This run uses the ASAP7 PDK with modified .lib files. The gates' delay, capacitance and power values were changed, so the results differ from those of the original ASAP7. The other PDK files (.lef, .gds, wire RC) are unchanged.

[src/rtl/infix_to_postfix_pkg.sv]
// Shared definitions for the infix-to-postfix converter: ASCII character
// codes, the default malformed-expression token, operator precedence and
// the controller state encoding.
package infix_to_postfix_pkg;

  localparam logic [6:0] CH_0     = 7'h30;
  localparam logic [6:0] CH_9     = 7'h39;
  localparam logic [6:0] CH_PLUS  = 7'h2B;
  localparam logic [6:0] CH_MINUS = 7'h2D;
  localparam logic [6:0] CH_MUL   = 7'h2A;
  localparam logic [6:0] CH_LP    = 7'h28;
  localparam logic [6:0] CH_RP    = 7'h29;
  localparam logic [6:0] CH_EQ    = 7'h3D;

  localparam logic [6:0] ERR_TOK_DEFAULT = 7'h7F;

  typedef enum logic [3:0] {
    IDLE,
    DECODE,
    EMIT_OPND,
    POP_OPS,
    PUSH,
    CLOSE,
    FLUSH,
    EMIT_END,
    DRAIN_ERR
  } state_t;

  // '(' and anything else rank 0, so it never pops under an operator.
  function automatic logic [1:0] prec(input logic [6:0] ch);
    case (ch)
      CH_MUL:            prec = 2'd2;
      CH_PLUS, CH_MINUS: prec = 2'd1;
      default:           prec = 2'd0;
    endcase
  endfunction

endpackage

[src/rtl/infix_to_postfix_if.sv]
// Character-in / token-out handshake bundle of the converter.
//   en, variable : character strobe and ASCII code (upstream -> block)
//   req          : block ready for one character
//   tok_req      : downstream ready for one token
//   tok_en, tok  : token strobe and postfix token (block -> downstream)
//   err          : malformed expression in progress
interface infix_to_postfix_if;
  logic       en;
  logic [6:0] variable;
  logic       req;
  logic       tok_req;
  logic       tok_en;
  logic [6:0] tok;
  logic       err;

  modport master (output en, variable, tok_req, input req, tok_en, tok, err);
  modport slave  (input en, variable, tok_req, output req, tok_en, tok, err);
endinterface

[src/rtl/infix_to_postfix_op_stack.sv]
// Operator LIFO, 7-bit entries.
//   push/pop/din : synchronous push or pop (never both in one cycle)
//   clr          : synchronous empty
//   top          : entry at top of stack (undefined when empty)
//   empty/full   : occupancy flags
module infix_to_postfix_op_stack #(
  parameter int DEPTH = 16
) (
  input  logic       clk,
  input  logic       rst,
  input  logic       push,
  input  logic       pop,
  input  logic       clr,
  input  logic [6:0] din,
  output logic [6:0] top,
  output logic       empty,
  output logic       full
);
  localparam int AW = $clog2(DEPTH);
  localparam logic [AW:0] ONE = (AW+1)'(1);

  logic [AW:0]   cnt_q, cnt_d;
  logic [6:0]    mem_q [DEPTH];
  logic [AW-1:0] top_idx;

  // DEPTH is a power of two, so the wrap at full lands on DEPTH-1.
  assign top_idx = cnt_q[AW-1:0] - AW'(1);
  assign top     = mem_q[top_idx];
  assign empty   = (cnt_q == '0);
  assign full    = (cnt_q == (AW+1)'(DEPTH));

  always_comb begin
    cnt_d = cnt_q;
    if (clr)                cnt_d = '0;
    else if (push && !full) cnt_d = cnt_q + ONE;
    else if (pop && !empty) cnt_d = cnt_q - ONE;
  end

  always_ff @(posedge clk or posedge rst) begin
    if (rst) cnt_q <= '0;
    else     cnt_q <= cnt_d;
  end

  always_ff @(posedge clk) begin
    if (push && !full && !clr) mem_q[cnt_q[AW-1:0]] <= din;
  end
endmodule

[src/rtl/infix_to_postfix.sv]
// Shunting-yard converter: infix ASCII characters in, postfix tokens out.
//   clk, rst : clock, asynchronous active-high reset
//   bus      : character/token handshake (slave side)
//
// state     | meaning
// IDLE      | req high, waiting for a character
// DECODE    | classify the latched character
// EMIT_OPND | emit the latched digit
// POP_OPS   | pop/emit operators of higher-or-equal precedence
// PUSH      | push the incoming operator
// CLOSE     | pop/emit up to the matching '(' and drop it
// FLUSH     | pop/emit everything on '='
// EMIT_END  | emit '=' (or ERR_TOK after an error)
// DRAIN_ERR | swallow characters until '='
module infix_to_postfix
  import infix_to_postfix_pkg::*;
#(
  parameter int         STACK_DEPTH = 16,
  parameter logic [6:0] ERR_TOK     = ERR_TOK_DEFAULT
) (
  input logic                 clk,
  input logic                 rst,
  infix_to_postfix_if.slave   bus
);
  state_t     state_q, state_d;
  logic [6:0] char_q, char_d;
  logic       req_q, req_d;
  logic       err_q, err_d;
  logic       gap_q, gap_d;

  logic       stk_push, stk_pop, stk_clr;
  logic [6:0] stk_top;
  logic       stk_empty, stk_full;

  logic       accept, can_emit, is_digit, is_op, fault, emit;
  logic [6:0] emit_val;

  infix_to_postfix_op_stack #(.DEPTH(STACK_DEPTH)) u_stack (
    .clk   (clk),
    .rst   (rst),
    .push  (stk_push),
    .pop   (stk_pop),
    .clr   (stk_clr),
    .din   (char_q),
    .top   (stk_top),
    .empty (stk_empty),
    .full  (stk_full)
  );

  assign accept   = bus.en && req_q;
  // gap_q forces one idle cycle between consecutive tokens.
  assign can_emit = bus.tok_req && !gap_q;
  assign is_digit = (char_q >= CH_0) && (char_q <= CH_9);
  assign is_op    = (char_q == CH_PLUS) || (char_q == CH_MINUS) || (char_q == CH_MUL);

  always_comb begin
    state_d  = state_q;
    char_d   = char_q;
    err_d    = err_q;
    stk_push = 1'b0;
    stk_pop  = 1'b0;
    stk_clr  = 1'b0;
    fault    = 1'b0;
    emit     = 1'b0;
    emit_val = 7'h00;

    case (state_q)
      IDLE: begin
        if (accept) begin
          char_d  = bus.variable;
          state_d = DECODE;
        end
      end
      DECODE: begin
        if (is_digit)               state_d = EMIT_OPND;
        else if (is_op)             state_d = POP_OPS;
        else if (char_q == CH_RP)   state_d = CLOSE;
        else if (char_q == CH_EQ)   state_d = FLUSH;
        else if (char_q == CH_LP) begin
          if (stk_full) fault = 1'b1;
          else begin
            stk_push = 1'b1;
            state_d  = IDLE;
          end
        end else                    fault = 1'b1;
      end
      EMIT_OPND: begin
        if (can_emit) begin
          emit     = 1'b1;
          emit_val = char_q;
          state_d  = IDLE;
        end
      end
      POP_OPS: begin
        if (!stk_empty && stk_top != CH_LP && prec(stk_top) >= prec(char_q)) begin
          if (can_emit) begin
            emit     = 1'b1;
            emit_val = stk_top;
            stk_pop  = 1'b1;
          end
        end else state_d = PUSH;
      end
      PUSH: begin
        if (stk_full) fault = 1'b1;
        else begin
          stk_push = 1'b1;
          state_d  = IDLE;
        end
      end
      CLOSE: begin
        if (stk_empty) fault = 1'b1;
        else if (stk_top == CH_LP) begin
          stk_pop = 1'b1;
          state_d = IDLE;
        end else if (can_emit) begin
          emit     = 1'b1;
          emit_val = stk_top;
          stk_pop  = 1'b1;
        end
      end
      FLUSH: begin
        if (stk_empty)               state_d = EMIT_END;
        else if (stk_top == CH_LP)   fault = 1'b1;
        else if (can_emit) begin
          emit     = 1'b1;
          emit_val = stk_top;
          stk_pop  = 1'b1;
        end
      end
      EMIT_END: begin
        if (can_emit) begin
          emit     = 1'b1;
          emit_val = err_q ? ERR_TOK : CH_EQ;
          err_d    = 1'b0;
          state_d  = IDLE;
        end
      end
      DRAIN_ERR: begin
        if (accept && bus.variable == CH_EQ) begin
          stk_clr = 1'b1;
          state_d = EMIT_END;
        end
      end
      default: state_d = IDLE;
    endcase

    // An error overrides any pending pop/emit decision of this cycle.
    if (fault) begin
      emit     = 1'b0;
      emit_val = 7'h00;
      stk_pop  = 1'b0;
      err_d    = 1'b1;
      state_d  = DRAIN_ERR;
    end

    // Drop req for one cycle after each swallowed character as well.
    req_d = (state_d == IDLE) ||
            (state_d == DRAIN_ERR && !(state_q == DRAIN_ERR && accept));
    gap_d = emit;
  end

  always_ff @(posedge clk or posedge rst) begin
    if (rst) begin
      state_q <= IDLE;
      char_q  <= 7'h00;
      req_q   <= 1'b0;
      err_q   <= 1'b0;
      gap_q   <= 1'b0;
    end else begin
      state_q <= state_d;
      char_q  <= char_d;
      req_q   <= req_d;
      err_q   <= err_d;
      gap_q   <= gap_d;
    end
  end

  assign bus.req    = req_q;
  assign bus.tok_en = emit;
  assign bus.tok    = emit_val;
  assign bus.err    = err_q;
endmodule

[src/flat_wrapper.sv]
// flat-port wrapper written by rule: the top's interface ports become plain ports
module infix_to_postfix_flat import infix_to_postfix_pkg::*;
#(
  parameter int         STACK_DEPTH = 16,
  parameter logic [6:0] ERR_TOK     = ERR_TOK_DEFAULT
)
  (clk, rst, bus_en, bus_variable, bus_tok_req, bus_req, bus_tok_en, bus_tok, bus_err);
  infix_to_postfix_if bus_i ();
  input logic clk;
  input logic rst;
  input wire logic [$bits(bus_i.en)-1:0] bus_en;
  input wire logic [$bits(bus_i.variable)-1:0] bus_variable;
  input wire logic [$bits(bus_i.tok_req)-1:0] bus_tok_req;
  output wire logic [$bits(bus_i.req)-1:0] bus_req;
  output wire logic [$bits(bus_i.tok_en)-1:0] bus_tok_en;
  output wire logic [$bits(bus_i.tok)-1:0] bus_tok;
  output wire logic [$bits(bus_i.err)-1:0] bus_err;
  assign bus_i.en = bus_en;
  assign bus_i.variable = bus_variable;
  assign bus_i.tok_req = bus_tok_req;
  assign bus_req = bus_i.req;
  assign bus_tok_en = bus_i.tok_en;
  assign bus_tok = bus_i.tok;
  assign bus_err = bus_i.err;
  infix_to_postfix #(.STACK_DEPTH(STACK_DEPTH), .ERR_TOK(ERR_TOK)) u_core (.clk(clk), .rst(rst), .bus(bus_i));
endmodule
[config.mk]
export PLATFORM = asap7
export DESIGN_NAME = infix_to_postfix_flat
export DESIGN_NICKNAME = d
export VERILOG_FILES = /design/src/rtl/infix_to_postfix_pkg.sv /design/src/rtl/infix_to_postfix_if.sv /design/src/rtl/infix_to_postfix_op_stack.sv /design/src/rtl/infix_to_postfix.sv /design/src/flat_wrapper.sv
export SDC_FILE = /design/constraint.sdc
export NUM_CORES = 1
export LEC_CHECK = 0
export BC_NLDM_LIB_FILES = /design/modified/asap7sc7p5t_AO_RVT_FF_nldm_211120.lib /design/modified/asap7sc7p5t_INVBUF_RVT_FF_nldm_220122.lib /design/modified/asap7sc7p5t_OA_RVT_FF_nldm_211120.lib /design/modified/asap7sc7p5t_SIMPLE_RVT_FF_nldm_211120.lib /design/modified/asap7sc7p5t_SEQ_RVT_FF_nldm_220123.lib
export BUFFER_PORTS_ARGS = -buffer_cell BUFx4_ASAP7_75t_R
export CAP_MARGIN = 20
export CORE_ASPECT_RATIO = 0.7
export CORE_MARGIN = 1
export CORE_UTILIZATION = 35
export CORNER = BC
export DETAILED_ROUTE_END_ITERATION = 12
export HOLD_SLACK_MARGIN = 5.0
export SLEW_MARGIN = 10
export SYNTH_ARGS = -nofsm -noshare
export SYNTH_HDL_FRONTEND = slang
export SYNTH_SLANG_ARGS = --single-unit
[constraint.sdc]
# times in ps, capacitances in fF
create_clock -name clk -period 480 [get_ports clk]
set_input_delay 72 -clock clk [delete_from_list [all_inputs] [get_ports clk]]
set_output_delay 72 -clock clk [all_outputs]
set_load 1 [all_outputs]
[asap7_excerpts/config.mk]
# Excerpt of asap7/config.mk
# The design's config.mk overrides what is set with ?=.
export DONT_USE_CELLS          = *x1p*_ASAP7* *xp*_ASAP7*
export DONT_USE_CELLS          += SDF* ICG*
export IO_PLACER_H             ?= M4
export IO_PLACER_V             ?= M5
export MIN_ROUTING_LAYER       ?= M2
export MIN_CLK_ROUTING_LAYER   ?= M4
export MAX_ROUTING_LAYER       ?= M7
[asap7_excerpts/tech.lef]
# Excerpt of asap7/lef/asap7_tech_1x_201209.lef
LAYER M1
  TYPE ROUTING ;
  DIRECTION VERTICAL ;
  PITCH 0.036 ;
  WIDTH 0.018 ;
END M1
LAYER M2
  TYPE ROUTING ;
  DIRECTION HORIZONTAL ;
  WIDTH 0.018 ;
  PITCH 0.045 0.036 ;
END M2
LAYER M3
  TYPE ROUTING ;
  DIRECTION VERTICAL ;
  PITCH 0.036 ;
  WIDTH 0.018 ;
END M3
LAYER M4
  TYPE ROUTING ;
  DIRECTION HORIZONTAL ;
  PITCH 0.048 ;
  WIDTH 0.024 ;
END M4
LAYER M5
  TYPE ROUTING ;
  DIRECTION VERTICAL ;
  PITCH 0.048 ;
  WIDTH 0.024 ;
END M5
LAYER M6
  TYPE ROUTING ;
  DIRECTION HORIZONTAL ;
  PITCH 0.064 ;
  WIDTH 0.032 ;
END M6
LAYER M7
  TYPE ROUTING ;
  DIRECTION VERTICAL ;
  PITCH 0.064 ;
  WIDTH 0.032 ;
  TYPE ROUTING ;
  DIRECTION VERTICAL ;
END M7
# Excerpt of asap7/lef/asap7sc7p5t_28_R_1x_220121a.lef
SITE asap7sc7p5t
  CLASS CORE ;
  SIZE 0.054 BY 0.270 ;
END asap7sc7p5t
[asap7_excerpts/setRC.tcl]
# Excerpt of asap7/setRC.tcl
# kohm/um and fF/um, for estimates until the routed wires are extracted.
set_layer_rc -layer M2 -resistance 4.62311E-02 -capacitance 1.84542E-01
set_layer_rc -layer M3 -resistance 3.63251E-02 -capacitance 1.53955E-01
set_layer_rc -layer M4 -resistance 2.03083E-02 -capacitance 1.89434E-01
set_layer_rc -layer M5 -resistance 1.93005E-02 -capacitance 1.71593E-01
set_layer_rc -layer M6 -resistance 1.18619E-02 -capacitance 1.76146E-01
set_layer_rc -layer M7 -resistance 1.25311E-02 -capacitance 1.47030E-01
set_wire_rc -signal -resistance 3.23151E-02 -capacitance 1.73323E-01
set_wire_rc -clock -resistance 5.13971E-02 -capacitance 1.44549E-01
[asap7_excerpts/modified/cells.lib]
/* modified .lib: these are not the original PDK's values */
/* Excerpt of the modified library that the flow read. It holds, for a selection of cell families,
   the type with the most instances after synthesis (run 1). It also covers part of the worst setup
   path after layout (run 1). Delay tables are given for some arcs of that path, cut to the rows and
   columns near its slews and loads. Where several tables fit an arc's edges, the slowest sets its
   delay; tables that set no delay on this path are left out. Further tables are examples, with
   their first few index points only. Units and nominal conditions, the same in each file, are given
   once. Other cells, attributes and tables are omitted. */
/* /design/modified/asap7sc7p5t_AO_RVT_FF_nldm_211120.lib (modified) */
library (asap7sc7p5t_AO_RVT_FF_nldm_211120) {
  delay_model : table_lookup;
  capacitive_load_unit (1,ff);
  leakage_power_unit : "1pW";
  time_unit : "1ps";
  voltage_unit : "1V";
  input_threshold_pct_fall : 50;
  input_threshold_pct_rise : 50;
  nom_voltage : 0.77;
  output_threshold_pct_fall : 50;
  output_threshold_pct_rise : 50;
  slew_lower_threshold_pct_fall : 10;
  slew_lower_threshold_pct_rise : 10;
  slew_upper_threshold_pct_fall : 90;
  slew_upper_threshold_pct_rise : 90;
  lu_table_template (delay_template_7x7_x1) {
    variable_1 : input_net_transition;
    variable_2 : total_output_net_capacitance;
  }
  cell (AO21x1_ASAP7_75t_R) {
    area : 0.08748;
    leakage_power () {
      value : 66.4322;
    }
    pin (Y) {
      direction : output;
      function : "(A1 * A2) + (B)";
      timing () {
        related_pin : "A1";
        timing_sense : positive_unate;
        timing_type : combinational;
        cell_rise (delay_template_7x7_x1) {
          index_1 ("5, 10");
          index_2 ("0.72, 1.44");
          values ( \
            "9.96746, 11.8062", \
            "10.6772, 12.519" \
          );
        }
      }
    }
    pin (A1) {
      direction : input;
      capacitance : 0.539407;
      rise_capacitance : 0.539407;
      fall_capacitance : 0.532089;
    }
    pin (A2) {
      direction : input;
      capacitance : 0.551731;
      rise_capacitance : 0.551731;
      fall_capacitance : 0.551581;
    }
    pin (B) {
      direction : input;
      capacitance : 0.551983;
      rise_capacitance : 0.545332;
      fall_capacitance : 0.551983;
    }
  }
}
/* /design/modified/asap7sc7p5t_INVBUF_RVT_FF_nldm_220122.lib (modified) */
library (asap7sc7p5t_INVBUF_RVT_FF_nldm_211120) {
  lu_table_template (delay_template_7x7_x1) {
    variable_1 : input_net_transition;
    variable_2 : total_output_net_capacitance;
  }
  cell (BUFx2_ASAP7_75t_R) {
    area : 0.0729;
    leakage_power () {
      value : 65.2339;
    }
    pin (Y) {
      direction : output;
      function : "A";
    }
    pin (A) {
      direction : input;
      capacitance : 0.54819;
      rise_capacitance : 0.54819;
      fall_capacitance : 0.547871;
    }
  }
  cell (BUFx6f_ASAP7_75t_R) {
    area : 0.1458;
    pin (Y) {
      direction : output;
      function : "A";
      timing () {
        related_pin : "A";
        timing_sense : positive_unate;
        timing_type : combinational;
        cell_rise (delay_template_7x7_x1) {
          index_1 ("20, 40, 80");
          index_2 ("11.52, 23.04");
          values ( \
            "23.5111, 29.9135", \
            "27.7525, 34.1526", \
            "33.3088, 39.7189" \
          );
        }
      }
    }
    pin (A) {
      direction : input;
      capacitance : 1.2665;
      rise_capacitance : 1.2665;
      fall_capacitance : 1.26314;
    }
  }
  cell (INVx1_ASAP7_75t_R) {
    area : 0.04374;
    leakage_power () {
      value : 30.0069;
    }
    pin (Y) {
      direction : output;
      function : "!A";
      timing () {
        related_pin : "A";
        timing_sense : negative_unate;
        timing_type : combinational;
        cell_rise (delay_template_7x7_x1) {
          index_1 ("5, 10");
          index_2 ("0.72, 1.44, 2.88");
          values ( \
            "6.22915, 8.5977, 13.2357", \
            "8.00181, 10.6146, 15.2317" \
          );
        }
      }
    }
    pin (A) {
      direction : input;
      capacitance : 0.622182;
      rise_capacitance : 0.622147;
      fall_capacitance : 0.622182;
    }
  }
}
/* /design/modified/asap7sc7p5t_OA_RVT_FF_nldm_211120.lib (modified) */
library (asap7sc7p5t_OA_RVT_FF_nldm_211120) {
  lu_table_template (delay_template_7x7_x1) {
    variable_1 : input_net_transition;
    variable_2 : total_output_net_capacitance;
  }
  power_lut_template (power_template_7x7_x1) {
    variable_1 : input_transition_time;
    variable_2 : total_output_net_capacitance;
  }
  cell (OA211x2_ASAP7_75t_R) {
    area : 0.11664;
    pin (Y) {
      direction : output;
      function : "(A1 * B * C) + (A2 * B * C)";
      timing () {
        related_pin : "B";
        timing_sense : positive_unate;
        timing_type : combinational;
        when : "(A1 * A2 * C)";
        cell_fall (delay_template_7x7_x1) {
          index_1 ("10, 20, 40");
          index_2 ("1.44, 2.88");
          values ( \
            "32.0423, 35.4355", \
            "35.733, 39.131", \
            "43.9459, 47.3058" \
          );
        }
      }
    }
    pin (A1) {
      direction : input;
      capacitance : 0.568224;
      rise_capacitance : 0.563471;
      fall_capacitance : 0.568224;
    }
    pin (A2) {
      direction : input;
      capacitance : 0.59894;
      rise_capacitance : 0.59857;
      fall_capacitance : 0.59894;
    }
    pin (B) {
      direction : input;
      capacitance : 0.458868;
      rise_capacitance : 0.458868;
      fall_capacitance : 0.451806;
    }
    pin (C) {
      direction : input;
      capacitance : 0.469624;
      rise_capacitance : 0.469624;
      fall_capacitance : 0.461099;
    }
  }
  cell (OA21x2_ASAP7_75t_R) {
    area : 0.10206;
    leakage_power () {
      value : 104.186;
    }
    pin (Y) {
      direction : output;
      function : "(A1 * B) + (A2 * B)";
      internal_power () {
        related_pin : "B";
        when : "(!A1 * A2)";
        rise_power (power_template_7x7_x1) {
          index_1 ("5, 10");
          index_2 ("1.44, 2.88, 5.76");
          values ( \
            "0.201201, 0.210512, 0.220888", \
            "0.195734, 0.204427, 0.215354" \
          );
        }
      }
    }
    pin (A1) {
      direction : input;
      capacitance : 0.649275;
      rise_capacitance : 0.640626;
      fall_capacitance : 0.649275;
    }
    pin (A2) {
      direction : input;
      capacitance : 0.680915;
      rise_capacitance : 0.680915;
      fall_capacitance : 0.680842;
    }
    pin (B) {
      direction : input;
      capacitance : 0.668137;
      rise_capacitance : 0.668137;
      fall_capacitance : 0.660715;
    }
  }
}
/* /design/modified/asap7sc7p5t_SIMPLE_RVT_FF_nldm_211120.lib (modified) */
library (asap7sc7p5t_SIMPLE_RVT_FF_nldm_250407) {
  lu_table_template (delay_template_7x7) {
    variable_1 : input_net_transition;
    variable_2 : total_output_net_capacitance;
  }
  power_lut_template (power_template_7x7) {
    variable_1 : input_transition_time;
    variable_2 : total_output_net_capacitance;
  }
  cell (AND2x2_ASAP7_75t_R) {
    area : 0.08748;
    pin (Y) {
      direction : output;
      function : "(A * B)";
      timing () {
        related_pin : "B";
        timing_sense : positive_unate;
        timing_type : combinational;
        cell_fall (delay_template_7x7) {
          index_1 ("5, 10, 20");
          index_2 ("1.44, 2.88");
          values ( \
            "12.6758, 14.7171", \
            "14.1701, 16.2116", \
            "17.0803, 19.1079" \
          );
        }
      }
    }
    pin (A) {
      direction : input;
      capacitance : 0.469387;
      rise_capacitance : 0.469387;
      fall_capacitance : 0.460016;
    }
    pin (B) {
      direction : input;
      capacitance : 0.478919;
      rise_capacitance : 0.478195;
      fall_capacitance : 0.478919;
    }
  }
  cell (AND3x1_ASAP7_75t_R) {
    area : 0.08748;
    cell_leakage_power : 58.0341;
    leakage_power () {
      value : 58.0341;
    }
    pin (Y) {
      direction : output;
      function : "(A * B * C)";
    }
    pin (A) {
      direction : input;
      capacitance : 0.542257;
      rise_capacitance : 0.54151;
      fall_capacitance : 0.542257;
    }
    pin (B) {
      direction : input;
      capacitance : 0.508331;
      rise_capacitance : 0.508331;
      fall_capacitance : 0.499059;
    }
    pin (C) {
      direction : input;
      capacitance : 0.535696;
      rise_capacitance : 0.535696;
      fall_capacitance : 0.525787;
    }
  }
  cell (FAx1_ASAP7_75t_R) {
    area : 0.20412;
    cell_leakage_power : 152.702;
    leakage_power () {
      value : 152.702;
    }
    pin (CON) {
      direction : output;
      function : "(!A * !B) + (!A * !CI) + (!B * !CI)";
      timing () {
        related_pin : "A";
        timing_sense : negative_unate;
        timing_type : combinational;
        cell_rise (delay_template_7x7) {
          index_1 ("5, 10");
          index_2 ("0.72, 1.44");
          values ( \
            "16.153, 20.4999", \
            "17.7105, 22.072" \
          );
        }
      }
    }
    pin (SN) {
      direction : output;
      function : "(A * B * !CI) + (A * !B * CI) + (!A * B * CI) + (!A * !B * !CI)";
    }
    pin (A) {
      direction : input;
      capacitance : 1.81852;
      rise_capacitance : 1.81852;
      fall_capacitance : 1.81685;
    }
    pin (B) {
      direction : input;
      capacitance : 1.99536;
      rise_capacitance : 1.99245;
      fall_capacitance : 1.99536;
    }
    pin (CI) {
      direction : input;
      capacitance : 1.46965;
      rise_capacitance : 1.46765;
      fall_capacitance : 1.46965;
    }
  }
  cell (NAND2x1_ASAP7_75t_R) {
    area : 0.08748;
    cell_leakage_power : 116.106;
    leakage_power () {
      value : 116.106;
    }
    pin (Y) {
      direction : output;
      function : "(!A) + (!B)";
      timing () {
        related_pin : "A";
        timing_sense : negative_unate;
        timing_type : combinational;
        cell_rise (delay_template_7x7) {
          index_1 ("5, 10, 20");
          index_2 ("2.88, 5.76");
          values ( \
            "18.9725, 29.6002", \
            "21.3043, 31.9711", \
            "26.082, 36.7681" \
          );
        }
      }
      internal_power () {
        related_pin : "B";
        rise_power (power_template_7x7) {
          index_1 ("5, 10");
          index_2 ("0.72, 1.44, 2.88");
          values ( \
            "0.199424, 0.218035, 0.235063", \
            "0.181886, 0.198033, 0.216814" \
          );
        }
      }
    }
    pin (A) {
      direction : input;
      capacitance : 1.31636;
      rise_capacitance : 1.31636;
      fall_capacitance : 1.27528;
    }
    pin (B) {
      direction : input;
      capacitance : 1.31827;
      rise_capacitance : 1.31631;
      fall_capacitance : 1.31827;
    }
  }
  cell (NOR2x1_ASAP7_75t_R) {
    area : 0.08748;
    cell_leakage_power : 35.3221;
    leakage_power () {
      value : 35.3221;
    }
    pin (Y) {
      direction : output;
      function : "(!A * !B)";
      timing () {
        related_pin : "B";
        timing_sense : negative_unate;
        timing_type : combinational;
        cell_fall (delay_template_7x7) {
          index_1 ("20, 40");
          index_2 ("1.44, 2.88");
          values ( \
            "9.1412, 12.4882", \
            "11.6135, 16.0059" \
          );
        }
      }
    }
    pin (A) {
      direction : input;
      capacitance : 1.03497;
      rise_capacitance : 1.00011;
      fall_capacitance : 1.03497;
    }
    pin (B) {
      direction : input;
      capacitance : 1.04898;
      rise_capacitance : 1.04898;
      fall_capacitance : 1.04712;
    }
  }
  cell (OR4x1_ASAP7_75t_R) {
    area : 0.10206;
    cell_leakage_power : 67.6072;
    leakage_power () {
      value : 67.6072;
    }
    pin (Y) {
      direction : output;
      function : "(A) + (B) + (C) + (D)";
      timing () {
        related_pin : "D";
        timing_sense : positive_unate;
        timing_type : combinational;
        cell_fall (delay_template_7x7) {
          index_1 ("5, 10, 20");
          index_2 ("0.72, 1.44, 2.88");
          values ( \
            "33.3754, 37.1452, 43.3114", \
            "34.4168, 38.1839, 44.3435", \
            "36.39, 40.1674, 46.3267" \
          );
        }
      }
    }
    pin (A) {
      direction : input;
      capacitance : 0.735762;
      rise_capacitance : 0.735762;
      fall_capacitance : 0.734026;
    }
    pin (B) {
      direction : input;
      capacitance : 0.687282;
      rise_capacitance : 0.674401;
      fall_capacitance : 0.687282;
    }
    pin (C) {
      direction : input;
      capacitance : 0.685814;
      rise_capacitance : 0.671626;
      fall_capacitance : 0.685814;
    }
    pin (D) {
      direction : input;
      capacitance : 0.706096;
      rise_capacitance : 0.69067;
      fall_capacitance : 0.706096;
    }
  }
  cell (TIEHIx1_ASAP7_75t_R) {
    area : 0.04374;
    cell_leakage_power : 1.00322;
    leakage_power () {
      value : 1.00322;
    }
    pin (H) {
      direction : output;
      function : "1";
    }
  }
  cell (XNOR2x2_ASAP7_75t_R) {
    area : 0.16038;
    cell_leakage_power : 134.298;
    leakage_power () {
      value : 134.298;
    }
    pin (Y) {
      direction : output;
      function : "(A * B) + (!A * !B)";
      timing () {
        related_pin : "A";
        timing_sense : non_unate;
        timing_type : combinational;
        cell_rise (delay_template_7x7) {
          index_1 ("5, 10");
          index_2 ("1.44, 2.88");
          values ( \
            "28.6147, 31.7437", \
            "30.2092, 33.3456" \
          );
        }
      }
    }
    pin (A) {
      direction : input;
      capacitance : 0.909082;
      rise_capacitance : 0.903697;
      fall_capacitance : 0.909082;
    }
    pin (B) {
      direction : input;
      capacitance : 0.852046;
      rise_capacitance : 0.852046;
      fall_capacitance : 0.771302;
    }
  }
}
/* /design/modified/asap7sc7p5t_SEQ_RVT_FF_nldm_220123.lib (modified) */
library (asap7sc7p5t_SEQ_RVT_FF_nldm_220123) {
  lu_table_template (delay_template_7x7) {
    variable_1 : input_net_transition;
    variable_2 : total_output_net_capacitance;
  }
  power_lut_template (passive_power_template_7x1) {
    variable_1 : input_transition_time;
  }
  cell (DFFASRHQNx1_ASAP7_75t_R) {
    area : 0.37908;
    pin (QN) {
      direction : output;
      function : "IQN";
      timing () {
        related_pin : "CLK";
        timing_sense : non_unate;
        timing_type : rising_edge;
        cell_rise (delay_template_7x7) {
          index_1 ("5, 10, 20, 40");
          index_2 ("2.88, 5.76, 11.52");
          values ( \
            "42.1379, 50.9449, 65.9262", \
            "43.5284, 52.3336, 67.3486", \
            "45.9924, 54.8003, 69.8096", \
            "49.5672, 58.3744, 73.3777" \
          );
        }
      }
    }
    pin (CLK) {
      direction : input;
      capacitance : 0.593719;
      rise_capacitance : 0.593719;
      fall_capacitance : 0.59349;
    }
    pin (D) {
      direction : input;
      capacitance : 0.735646;
      rise_capacitance : 0.735646;
      fall_capacitance : 0.732203;
    }
    pin (RESETN) {
      direction : input;
      capacitance : 0.947433;
      rise_capacitance : 0.947433;
      fall_capacitance : 0.944358;
    }
    pin (SETN) {
      direction : input;
      capacitance : 1.37406;
      rise_capacitance : 1.37129;
      fall_capacitance : 1.37406;
    }
    ff (IQN,IQNN) {
      clear : "!SETN";
      clocked_on : "CLK";
      next_state : "!D";
      preset : "!RESETN";
    }
  }
  cell (DFFHQNx1_ASAP7_75t_R) {
    area : 0.2916;
    leakage_power () {
      value : 113.024;
    }
    pin (QN) {
      direction : output;
      function : "IQN";
    }
    pin (CLK) {
      direction : input;
      capacitance : 0.615972;
      rise_capacitance : 0.61059;
      fall_capacitance : 0.615972;
      internal_power () {
        when : "(!D * !QN)";
        fall_power (passive_power_template_7x1) {
          index_1 ("5, 10");
          values ( \
            "0.510957, 0.506832" \
          );
        }
      }
    }
    pin (D) {
      direction : input;
      capacitance : 0.733193;
      rise_capacitance : 0.733193;
      fall_capacitance : 0.730722;
    }
    ff (IQN,IQNN) {
      clocked_on : "CLK";
      next_state : "!D";
    }
  }
}
The following results are with the modified .lib, not the original.
Word-level counts from Yosys, hierarchy flattened
Memories as Yosys holds them, arrays and structs flattened.
Cells that the tools add are included.

word-level totals
  register bits = 19
  RAM bits = 112
  input port bits = 11
  output and inout bits = 10
  word-level logic and storage cells = 131
  memories kept = 1

cells by class
  $add $sub $neg = 3
  $lt $le $gt $ge = 3
  eq/ne operators = 22
  mux-type cells = 65
  reduce and logical (&&, ||, !) cells = 31

memories
  name                  depth  bits a word  rd ports  clocked after Yosys merged registers in  wr ports  line                             text
  u_core.u_stack.mem_q  16     7            1         0                                        1         infix_to_postfix_op_stack.sv:23  logic [6:0] mem_q [DEPTH];

operators with widths
  cell                   count
  $eq A7 B6 Y1 const B   11
  $mux W4                14
  $mux W7                8
  $pmux W4 S8            1
  $mux W1                30
  $pmux W7 S4            1
  $eq A4 B3 Y1 const B   4
  $mux W5                3
  $logic_and A1 B1 Y1    11
  $eq A4 B2 Y1 const B   2
  $eq A4 B4 Y1 const B   2
  $logic_not A4 Y1       2
  $pmux W2 S2            2
  $reduce_or A2 Y1       4
  $ge A7 B6 Y1 const B   1
  $le A7 B6 Y1 const B   1
  $ne A7 B6 Y1 const B   1
  $pmux W1 S3            2
  $add A5 B1 Y5 const B  1
  $eq A5 B5 Y1 const B   1
  $logic_not A1 Y1       5
  $logic_not A5 Y1       1
  $sub A5 B1 Y5 const B  1
  $eq A4 B1 Y1 const B   1
  other kinds (9)        14

Logic depth before layout (Yosys ltp)
Gate-level depths: netlist (run 1).
An unclocked memory read counts as a cell.

  depth after elaboration = 15
  mapped depth = 14
  gate-level depth less buffers = 11

Modules after synthesis
From an unflattened synthesis (run 1), not the netlist that was laid out.

unflattened totals
  cells, all modules = 825
  area total of the unflattened synthesis = 107.455 sq um

modules (own cells, without submodules)
  module                     times used  cells each  area each (sq um)  seq. area each (sq um)
  infix_to_postfix_op_stack  1           664         87.655             34.555
  infix_to_postfix           1           161         19.800             5.307

Least setup slack after synthesis (run 1)
No wires, ideal clock.

  path kind = register -> output
  start point = register u_core.u_stack.cnt_q[1]
  end point = output port bus_tok_en
  data arrival time = 361.6 ps
  required time = 408.0 ps
  slack = 46.4 ps
  cell stages (with the launch flop) = 14
  buffers on the path = 3
  cells stage by stage = DFFASRHQNx1 BUFx6f AND3x2 XNOR2x2 BUFx4f OR4x1 NAND2x1 NOR2x1 OR5x1 BUFx3 AND3x1 AND2x2 OA21x2 OR3x1

on the way
  longest elaborated chain between the ends = 11
  elaborated cells on any way between the ends = 31
  those cells by class = add/sub (1); order compare (1); eq/ne (6); mux (17); reduce/logical (5); memory (1)

ends and longest elaborated chain
  item                    line                             text
  from (decl)             infix_to_postfix_op_stack.sv:22  logic [AW:0] cnt_q, cnt_d;
  from (signal assigned)  infix_to_postfix_op_stack.sv:41  else cnt_q <= cnt_d;
  $sub A4 B1 Y4           infix_to_postfix_op_stack.sv:27  assign top_idx = cnt_q[AW-1:0] - AW'(1);
  $mem_v2 Z16 W7          -
  $eq A7 B6 Y1            infix_to_postfix_pkg.sv:31       case (ch)
  $reduce_or A2 Y1        infix_to_postfix_pkg.sv:31
  $pmux W2 S2             infix_to_postfix_pkg.sv:31
  $mux W2                 infix_to_postfix.sv:67           case (state_q)
  $ge A2 B2 Y1            infix_to_postfix.sv:95           if (!stk_empty && stk_top != CH_LP && prec(stk_top) >= prec(char_q)) begin
  $logic_and A1 B1 Y1     infix_to_postfix.sv:95
  $mux W1                 infix_to_postfix.sv:95
  $pmux W1 S3             infix_to_postfix.sv:67
  $mux W1 *               infix_to_postfix.sv:148          if (fault) begin
  to (decl)               flat_wrapper.sv:15               output wire logic [$bits(bus_i.tok_en)-1:0] bus_tok_en;

Mark *: on every way between the ends. The rest lies on a longest branch, timed or not. The select of a mux whose other input is x is not followed.

Worst setup path after layout (run 1)
Same ends and word-level chain as after synthesis.

Cells and area after synthesis (run 1), for the excerpt's cell types
cells by type
  library cell                   count  area (sq um)
  NAND2x1                        141    12.335
  OA21x2                         126    12.860
  DFFHQNx1                       112    32.659
  INVx1                          81     3.543
  AO21x1                         74     6.474
  OA211x2                        57     6.648
  BUFx2                          48     3.499
  OR4x1                          23     2.347
  AND3x1                         23     2.012
  DFFASRHQNx1                    19     7.203
  AND2x2                         19     1.662
  NOR2x1                         8      0.700
  BUFx6f                         4      0.583
  XNOR2x2                        3      0.481
  FAx1                           2      0.408
  TIEHIx1                        1      0.044
  types not in the excerpt (25)  97     11.416
  all cells                      838    104.874

Worst setup path after layout (run 1), arc by arc
Extracted parasitics: loads include the wires, and delays are computed at the effective capacitance, not at the whole load.

start of the path
  path kind = register -> output
  clock arrival at the launching flip-flop = 74.4 ps

arcs
  library cell  arc        edge in and out  input wire delay (ps)  input transition (ps)  load capacitance (fF)  arc delay (ps)
  DFFASRHQNx1   CLK to QN  rise to rise     0.0                    14.4                   6.00                   53.9
  BUFx6f        A to Y     rise to rise     0.3                    41.9                   14.24                  27.5
  BUFx12f       A to Y     rise to rise     4.8                    27.7                   13.31                  22.6
  NAND2x1       A to Y     rise to fall     0.5                    14.6                   0.53                   9.1
  OA211x2       B to Y     fall to fall     0.1                    12.5                   0.99                   31.9
  OR4x1         D to Y     fall to fall     0.1                    11.8                   1.40                   38.3
  NAND2x1       A to Y     fall to rise     0.1                    18.3                   3.13                   25.9
  NOR2x1        B to Y     rise to fall     1.0                    35.4                   1.56                   11.3
  OR5x1         B to Y     fall to fall     0.1                    13.1                   2.44                   46.9
  AND3x1        A to Y     fall to fall     0.5                    27.5                   1.30                   15.6
  AND2x2        B to Y     fall to fall     0.1                    8.5                    2.32                   14.8
  OA21x2        A1 to Y    fall to fall     0.2                    8.8                    4.63                   26.5
  OR3x1         A to Y     fall to fall     0.2                    20.0                   1.97                   34.2
  BUFx4f        A to Y     fall to fall     0.2                    20.3                   1.19                   19.3

end of the path
  data arrival time = 460.5 ps
  required time = 408.0 ps
  slack = -52.5 ps

The following results are with the modified .lib, not the original.
==> flow_summary.ini, run 1 <==
[run_status]
status = finished, violations left
violations = negative setup slack

[global_route]
grt_pass1_vias = 6752
grt-ovfl-total = 0
grt_max_degree = 24
grt_usage_pct = 8.12
grt_pass1_wl_um = 3710

[timing]
fmax_mhz = 1880
timing.final.crit_period_ps = 532
hold_viol = 0
relSlewSlack_pct = 47.1
worstMarginPinSlew_ps = 169
setup_viol = 8
rsz0062_at_grt = yes
tns_ps = -313
clock_skew_ps = 4.98
finalCritPeriodShare_pct = 111
layout_setup_ws_ps = -52.5
slew_violations = 0

[yosys]
seq_area_frac_synth_pct = 38.0
netlist_area_sq_um = 105
yosysWarnings = 1
synth_cell_types = 41
synth-seq-cells = 131
synth_cells = 838
syn_area_per_cell_sq_um = 0.125

[setup_path]
r2r_start = u_core.u_stack.cnt_q[0]$_DFFE_PP0P_
cp_max_fo = 13
cp.required_ps = 408
crit_path_cell_trace = BUFx6f > BUFx12f > NAND2x1 > OA211x2 > OR4x1 > NAND2x1 > NOR2x1 > OR5x1 > AND3x1 > AND2x2 > OA21x2 > OR3x1 > BUFx4f
rr_endpoint = u_core.u_stack.mem_q[9][3]$_DFFE_PP_
reg2reg_depth = 12
crit_arrival_ps = 460
worst_setup_path_start_kind = register
critPathMaxStageDelay_ps = 54
crit_end = bus_tok_en
cp-end-kind = output pin
cpMostUsedCell = NAND2x1
crit_start = u_core.u_stack.cnt_q[1]$_DFFE_PP0P_
r2r_slack_ps = 30
cpMaxStageDelayCell = DFFASRHQNx1
worst-setup-path-type = reg2out

[finish]
finalNetCount = 891
final_cell_mix = 141 x NAND2x1, 126 x OA21x2, 112 x DFFHQNx1
stdcell_area_sq_um = 117
final_common_cell = NAND2x1
syn_to_final_growth_pct = 11.2
fillers = 1401
drive_gt1_share_pct = 36.0
n_antenna_cell = 0

[route]
ant_nets = 0
wl_per_cell_um = 2.48
wl_um = 2470
m3_length_um = 1020
wl_m2_um = 1130
initialDrtViolationCount = 234
drt_pass1_iterations = 4
dr_wl_m4_um = 251
top_layer_used = M5
vias = 7874
drc = 0
vias_per_cell = 7.90

[power]
power_switching_w = 0.000551
combPwrFrac_pct = 38.3
clockPowerShare_pct = 36.5
intPower_w = 0.000853
swShare_pct = 39.2
peakVddDrop_uv = 3740
power_density_mw_per_mm2 = 12000
p_leak_nw = 78.8
p_seq_share_pct = 25.2

[die]
core_area_sq_um = 295
ios = 21
rows = 53
die_h_um = 16.5
die_x_um = 22.7
die_area_sq_um = 374
start_util_pct = 35.5

[placement]
post-dp-hpwl_um = 1700
io_buffers = 20
dpl-instance-area_sq_um = 108
gp_congestion = 0.624

[clock_tree]
hold_buffers = 0
clk_path_buf_depth = 2
clk_pin_slew_ps = 14
clk_latency_ps = 76
clock_sinks = 131
numCtsBuffers = 17
clockRootBuffer = BUFx4
cts_tree = done
cts_max_level = 4

[run]
maxCapViolCount = 0

[min_path]
hold_class = in2reg
==> cell type report <==
| class | count | area, sq um | area share, % |
|---|---|---|---|
| multi-input combinational | 558 | 55.7 | 47.8 |
| sequential | 131 | 39.9 | 34.2 |
| timing repair buffer | 66 | 7.35 | 6.30 |
| clock buffer | 21 | 4.56 | 3.91 |
| inverter | 85 | 3.79 | 3.25 |
| tap | 106 | 3.09 | 2.65 |
| clock inverter | 11 | 1.41 | 1.21 |
| tie | 19 | 0.831 | 0.713 |
==> cell families after synthesis <==
family / synth area share [%]
adders and majority gates: 0.514
xor gates and xnor gates: 0.792
DFF: 38.0
other: 0.0417
AOI/OAI and AO/OA: 29.0
buffers and inverters: 9.15
and+or+nand+nor: 22.5
==> how the worst min path moves through the flow <==
stage	slack [ps]	endpoint	from	cells after the start
finish	24	u_core.char_q[0]$_DFFE_PP0P_	bus_variable[0]	2
detailed placement	38	u_core.bus.err$_DFFE_PP0P_	u_core.bus.err$_DFFE_PP0P_	1
floorplan	36	u_core.bus.err$_DFFE_PP0P_	u_core.bus.err$_DFFE_PP0P_	1
global placement	37	u_core.bus.err$_DFFE_PP0P_	u_core.bus.err$_DFFE_PP0P_	1
global route	18	u_core.char_q[2]$_DFFE_PP0P_	bus_variable[2]	2
CTS	21	u_core.char_q[2]$_DFFE_PP0P_	bus_variable[2]	2
==> what timing repair did <==
item                       in CTS  in global routing
resized for setup              20                  0
setup endpoints to repair       8                  8
pin swaps                       7                  1
setup buffers                  10                  0
gates cloned                    2                  0
==> critical path: cells and delay by family (launching register included) <==
family,cells,cell delay [ps]
AND/OR/NAND/NOR,8,196
buffers and inverters,3,69
flip-flops,1,54
AO/OA/AOI/OAI,2,58
==> layer usage <==
| metal | GRT usage [%] | up-vias |
|---|---|---|
| M4 | 2.59 | 73 |
| M5 | 1.93 | 0 |
| M7 | 0 | - |
| M2 | 21.9 | 4395 |
| M1 | - | 2937 |
| M6 | 0 | 0 |
| M3 | 13.6 | 469 |
==> state kept, by name, summed over array words and instances (netlist names) <==
name,cells
u_core.bus.req,1
u_core.gap_q,1
u_core.u_stack.cnt_q,5
u_core.char_q,7
u_core.state_q,4
u_core.u_stack.mem_q,112
u_core.bus.err,1
==> synth_stat cells, drive strengths merged <==
library cell	count	area share [%]
AOI221	2	0.39
OR2	8	0.67
DFFASRHQN	19	6.9
NAND2	143	12
MAJ	1	0.13
OR4	23	2.2
NOR2	8	0.67
AND4	10	0.97
OA211	57	6.3
AND3	24	2.0
AO221	9	1.3
AOI21	3	0.33
XNOR2	5	0.79
AND5	2	0.22
AO32	3	0.33
INV	85	3.6
AOI211	1	0.17
DFFHQN	112	31
OAI22	1	0.14
BUF	65	5.5
NAND3	3	0.46
OR3	16	1.3
OA22	1	0.14
AO21	74	6.2
AND2	19	1.6
OAI21	8	0.89
TIEHI	1	0.042
AO22	3	0.38
OR5	3	0.33
AO222	1	0.17
OA21	126	12
FA	2	0.39
==> stage by stage <==
stage,worst slack [ps],hold WS [ps],instances,utilization [%],total power [W]
after floorplan,46.4,36.0,856,-,0.000795
after global placement,18.9,37.4,953,36.7,0.000865
after detailed placement,16.0,37.6,953,36.7,0.000864
after CTS,-46.4,20.6,997,39.5,0.00141
after global routing,-62.4,17.8,997,39.5,0.00145
final,-52.5,23.7,997,39.5,0.00140
==> power by group through the flow <==
stage          clock, W  sequential, W  combinational [W]
3_5_place_dp          0       0.000364           0.000500
5_1_grt        0.000532       0.000356           0.000558
4_1_cts        0.000517       0.000354           0.000534
2_1_floorplan         0       0.000343           0.000452
6_report       0.000512       0.000354           0.000537
3_3_place_gp          0       0.000364           0.000501
Note: power is estimated with default switching activity, not from simulation.
==> inputs of run 2 (changes only) <==
--- a/config.mk
+++ b/config.mk
@@ -17,4 +17,6 @@
 export SLEW_MARGIN = 10
 export SYNTH_ARGS = -nofsm -noshare
 export SYNTH_HDL_FRONTEND = slang
+export SYNTH_HIERARCHICAL = 1
+export SYNTH_MINIMUM_KEEP_SIZE = 0
 export SYNTH_SLANG_ARGS = --single-unit
The following results are with the modified .lib, not the original.
==> run 2 against run 1 <==
  * The run still ends with negative setup slack unresolved
  * Via count shrank 2.6%
  * Worst hold slack lost 5.6 ps
  * Critical path depth grew 1
==> flow_summary.ini, run 2 <==
[die]
ios = 21
die_h_um = 16.7
die_x_um = 22.9
core_area_sq_um = 299
rows = 53
start_util_pct = 35.9
die_area_sq_um = 382

[setup_path]
cpMostUsedCell = BUFx6f
crit_arrival_ps = 486
cpMaxStageDelayCell = DFFASRHQNx1
cp_max_fo = 10
reg2reg_depth = 19
r2r_slack_ps = -27
critPathMaxStageDelay_ps = 59
cp.required_ps = 408
crit_path_cell_trace = BUFx6f > BUFx6f > OR3x1 > OA211x2 > AO221x1 > OAI21x1 > NAND2x1 > OR5x2 > OA31x2 > OA211x2 > AND2x4 > OA21x2 > AO222x2 > BUFx6f
worst_setup_path_start_kind = register
r2r_start = u_core/u_stack/cnt_q[1]$_DFFE_PP0P_
cp-end-kind = output pin
rr_endpoint = u_core/u_stack/cnt_q[3]$_DFFE_PP0P_
worst-setup-path-type = reg2out

[global_route]
grt_pass1_wl_um = 3760
grt_max_degree = 22
grt_usage_pct = 7.97
grt_pass1_vias = 6551
grt-ovfl-total = 0

[finish]
final_cell_mix = 144 x NAND2x1, 117 x OA21x2, 112 x DFFHQNx1
final_common_cell = NAND2x1
multi_input_area_sq_um = 56.2
finalNetCount = 891
largest_reg_flops = 112
stdcell_count = 999
fillers = 1443
syn_to_final_growth_pct = 10.1
final-seq-area_sq_um = 39.9
drive_gt1_share_pct = 39.6
n_antenna_cell = 0

[placement]
post-dp-hpwl_um = 1770
dp.cells = 959
io_buffers = 20
gp_congestion = 0.598

[power]
power_density_mw_per_mm2 = 9760
peakVddDrop_uv = 3630
p_leak_nw = 78.0

[route]
initialDrtViolationCount = 163
vias = 7668
vias_per_cell = 7.68
wl_m2_um = 1200
wl_per_cell_um = 2.50
ant_nets = 0
wl_um = 2500
m3_length_um = 978
dr_wl_m4_um = 275
drc = 0
drt_pass1_iterations = 4

[yosys]
netlist_area_sq_um = 107
async_flop_share_pct = 14.5
synth_cells = 825
synth_cell_types = 46
synth-seq-cells = 131
synth_top_area_share_pct = 30.4
synth.most_common_cell = NAND2x1
ys_top_cells_by_area = DFFHQNx1 30%, NAND2x1 12%, OA21x2 11%, DFFASRHQNx1 6.7%, OA211x2 4.6%
synth_top_area_cell = DFFHQNx1
syn_area_per_cell_sq_um = 0.130
seq_area_frac_synth_pct = 37.1
ys.flop_type = DFFHQNx1
netlist_top_cells_count = 145 x NAND2x1, 117 x OA21x2, 112 x DFFHQNx1
yosysWarnings = 34

[timing]
finalCritPeriodShare_pct = 116
worstMarginPinSlew_ps = 153
setup_viol = 13
hold_viol = 0
timing.final.crit_period_ps = 558
slew_violations = 0
rsz0062_at_grt = yes
fmax_mhz = 1790
layout_setup_ws_ps = -77.8
clock_skew_ps = 6.10
relSlewSlack_pct = 52.1
holdWs_ps = 18.1

[clock_tree]
cts_max_level = 4
cts_tree = done
numCtsBuffers = 17
clk_pin_slew_ps = 15
clockRootBuffer = BUFx4
clk_latency_ps = 77
clock_sinks = 131
hold_buffers = 0
clk_path_buf_depth = 2

[min_path]
hold_class = in2async

[run]
maxCapViolCount = 0

[run_status]
status = finished, violations left
violations = negative setup slack
==> run 2: changes by cell type after synthesis, moves of 9 or more <==
| cell | previous run | this run |
|---|---|---|
| AO21x1 | 74 | 43 |
| OA211x2 | 57 | 42 |
| NOR2x1 | 8 | 37 |
| INVx1 | 81 | 56 |
| OA21x2 | 126 | 117 |
| BUFx6f | 4 | 19 |
| BUFx2 | 48 | 34 |
==> run 2: cells by family after synthesis <==
logic type | after synthesis | share of synthesized area, %
adder cells (fa/ha/maj) | 1 | 0.122
flip-flops | 131 | 37.1
AND/OR/NAND/NOR | 293 | 25.0
other | 2 | 0.0814
XOR/XNOR | 4 | 0.597
buffers and inverters | 138 | 10.8
AO/OA/AOI/OAI | 256 | 26.3
==> run 2: per-stage QoR <==
step                setup WS, ps  total power (W)  TNS [ps]  area (sq um)  utilization, %
global placement           -6.00         0.000604     -10.6           111            37.0
floorplan                  -33.3         0.000565      -176           108               -
detailed placement         -8.26         0.000605     -26.1           111            37.0
CTS                        -84.5          0.00116      -764           118            39.5
global route               -91.1          0.00119      -834           118            39.5
finish                     -77.8          0.00115      -693           118            39.5
==> run 2: worst max path at each step <==
| stage | to | from | slack, ps | depth (start not counted) |
|---|---|---|---|---|
| after detailed placement | u_core/u_stack/cnt_q[3]$_DFFE_PP0P_ | u_core/u_stack/cnt_q[1]$_DFFE_PP0P_ | -8 | 19 |
| after global routing | bus_tok[1] | u_core/u_stack/cnt_q[1]$_DFFE_PP0P_ | -91 | 14 |
| after CTS | bus_tok[1] | u_core/u_stack/cnt_q[1]$_DFFE_PP0P_ | -84 | 14 |
| after global placement | u_core/u_stack/cnt_q[3]$_DFFE_PP0P_ | u_core/u_stack/cnt_q[1]$_DFFE_PP0P_ | -6 | 19 |
| after floorplan | u_core/u_stack/cnt_q[3]$_DFFE_PP0P_ | u_core/u_stack/cnt_q[2]$_DFFE_PP0P_ | -33 | 19 |
| final | bus_tok[1] | u_core/u_stack/cnt_q[1]$_DFFE_PP0P_ | -78 | 14 |
==> run 2: final cells by class <==
type	instances	share of cell area, %
Sequential cell	131	33.7
Multi-Input combinational cell	554	47.5
Tap cell	106	2.61
Timing Repair Buffer	93	7.79
Inverter	64	2.54
Clock buffer	25	4.66
Tie cell	19	0.703
Clock inverter	7	0.444
==> run 2: power breakdown <==
group          switching [W]  leakage [nW]  internal [W]
sequential         0.0000379          14.0      0.000304
combinational       0.000161          59.6     0.0000948
clock               0.000197          4.33      0.000359
==> run 2: what timing repair did <==
item	CTS	global route
gates resized for setup	26	2
gates cloned	1	0
setup endpoints to repair	13	13
pin swaps	19	7
setup buffers	5	4
==> run 2: metal layers <==
layer / GRT usage (%) / up-vias / share of wire (%)
M6: 0 / 0 / 0
M3: 12.4 / 448 / 39
M4: 3.39 / 41 / 11
M5: 1.64 / 0 / 1.6
M2: 22.1 / 4245 / 48
M7: 0 / - / 0
M1: - / 2934 / -
==> run 2: worst max-delay path, delay by kind of cell (launching register included) <==
family	cells	cell delay, ps
buffers and inverters	3	67
AOI/OAI and AO/OA	7	173
DFF	1	59
and+or+nand+nor	4	107
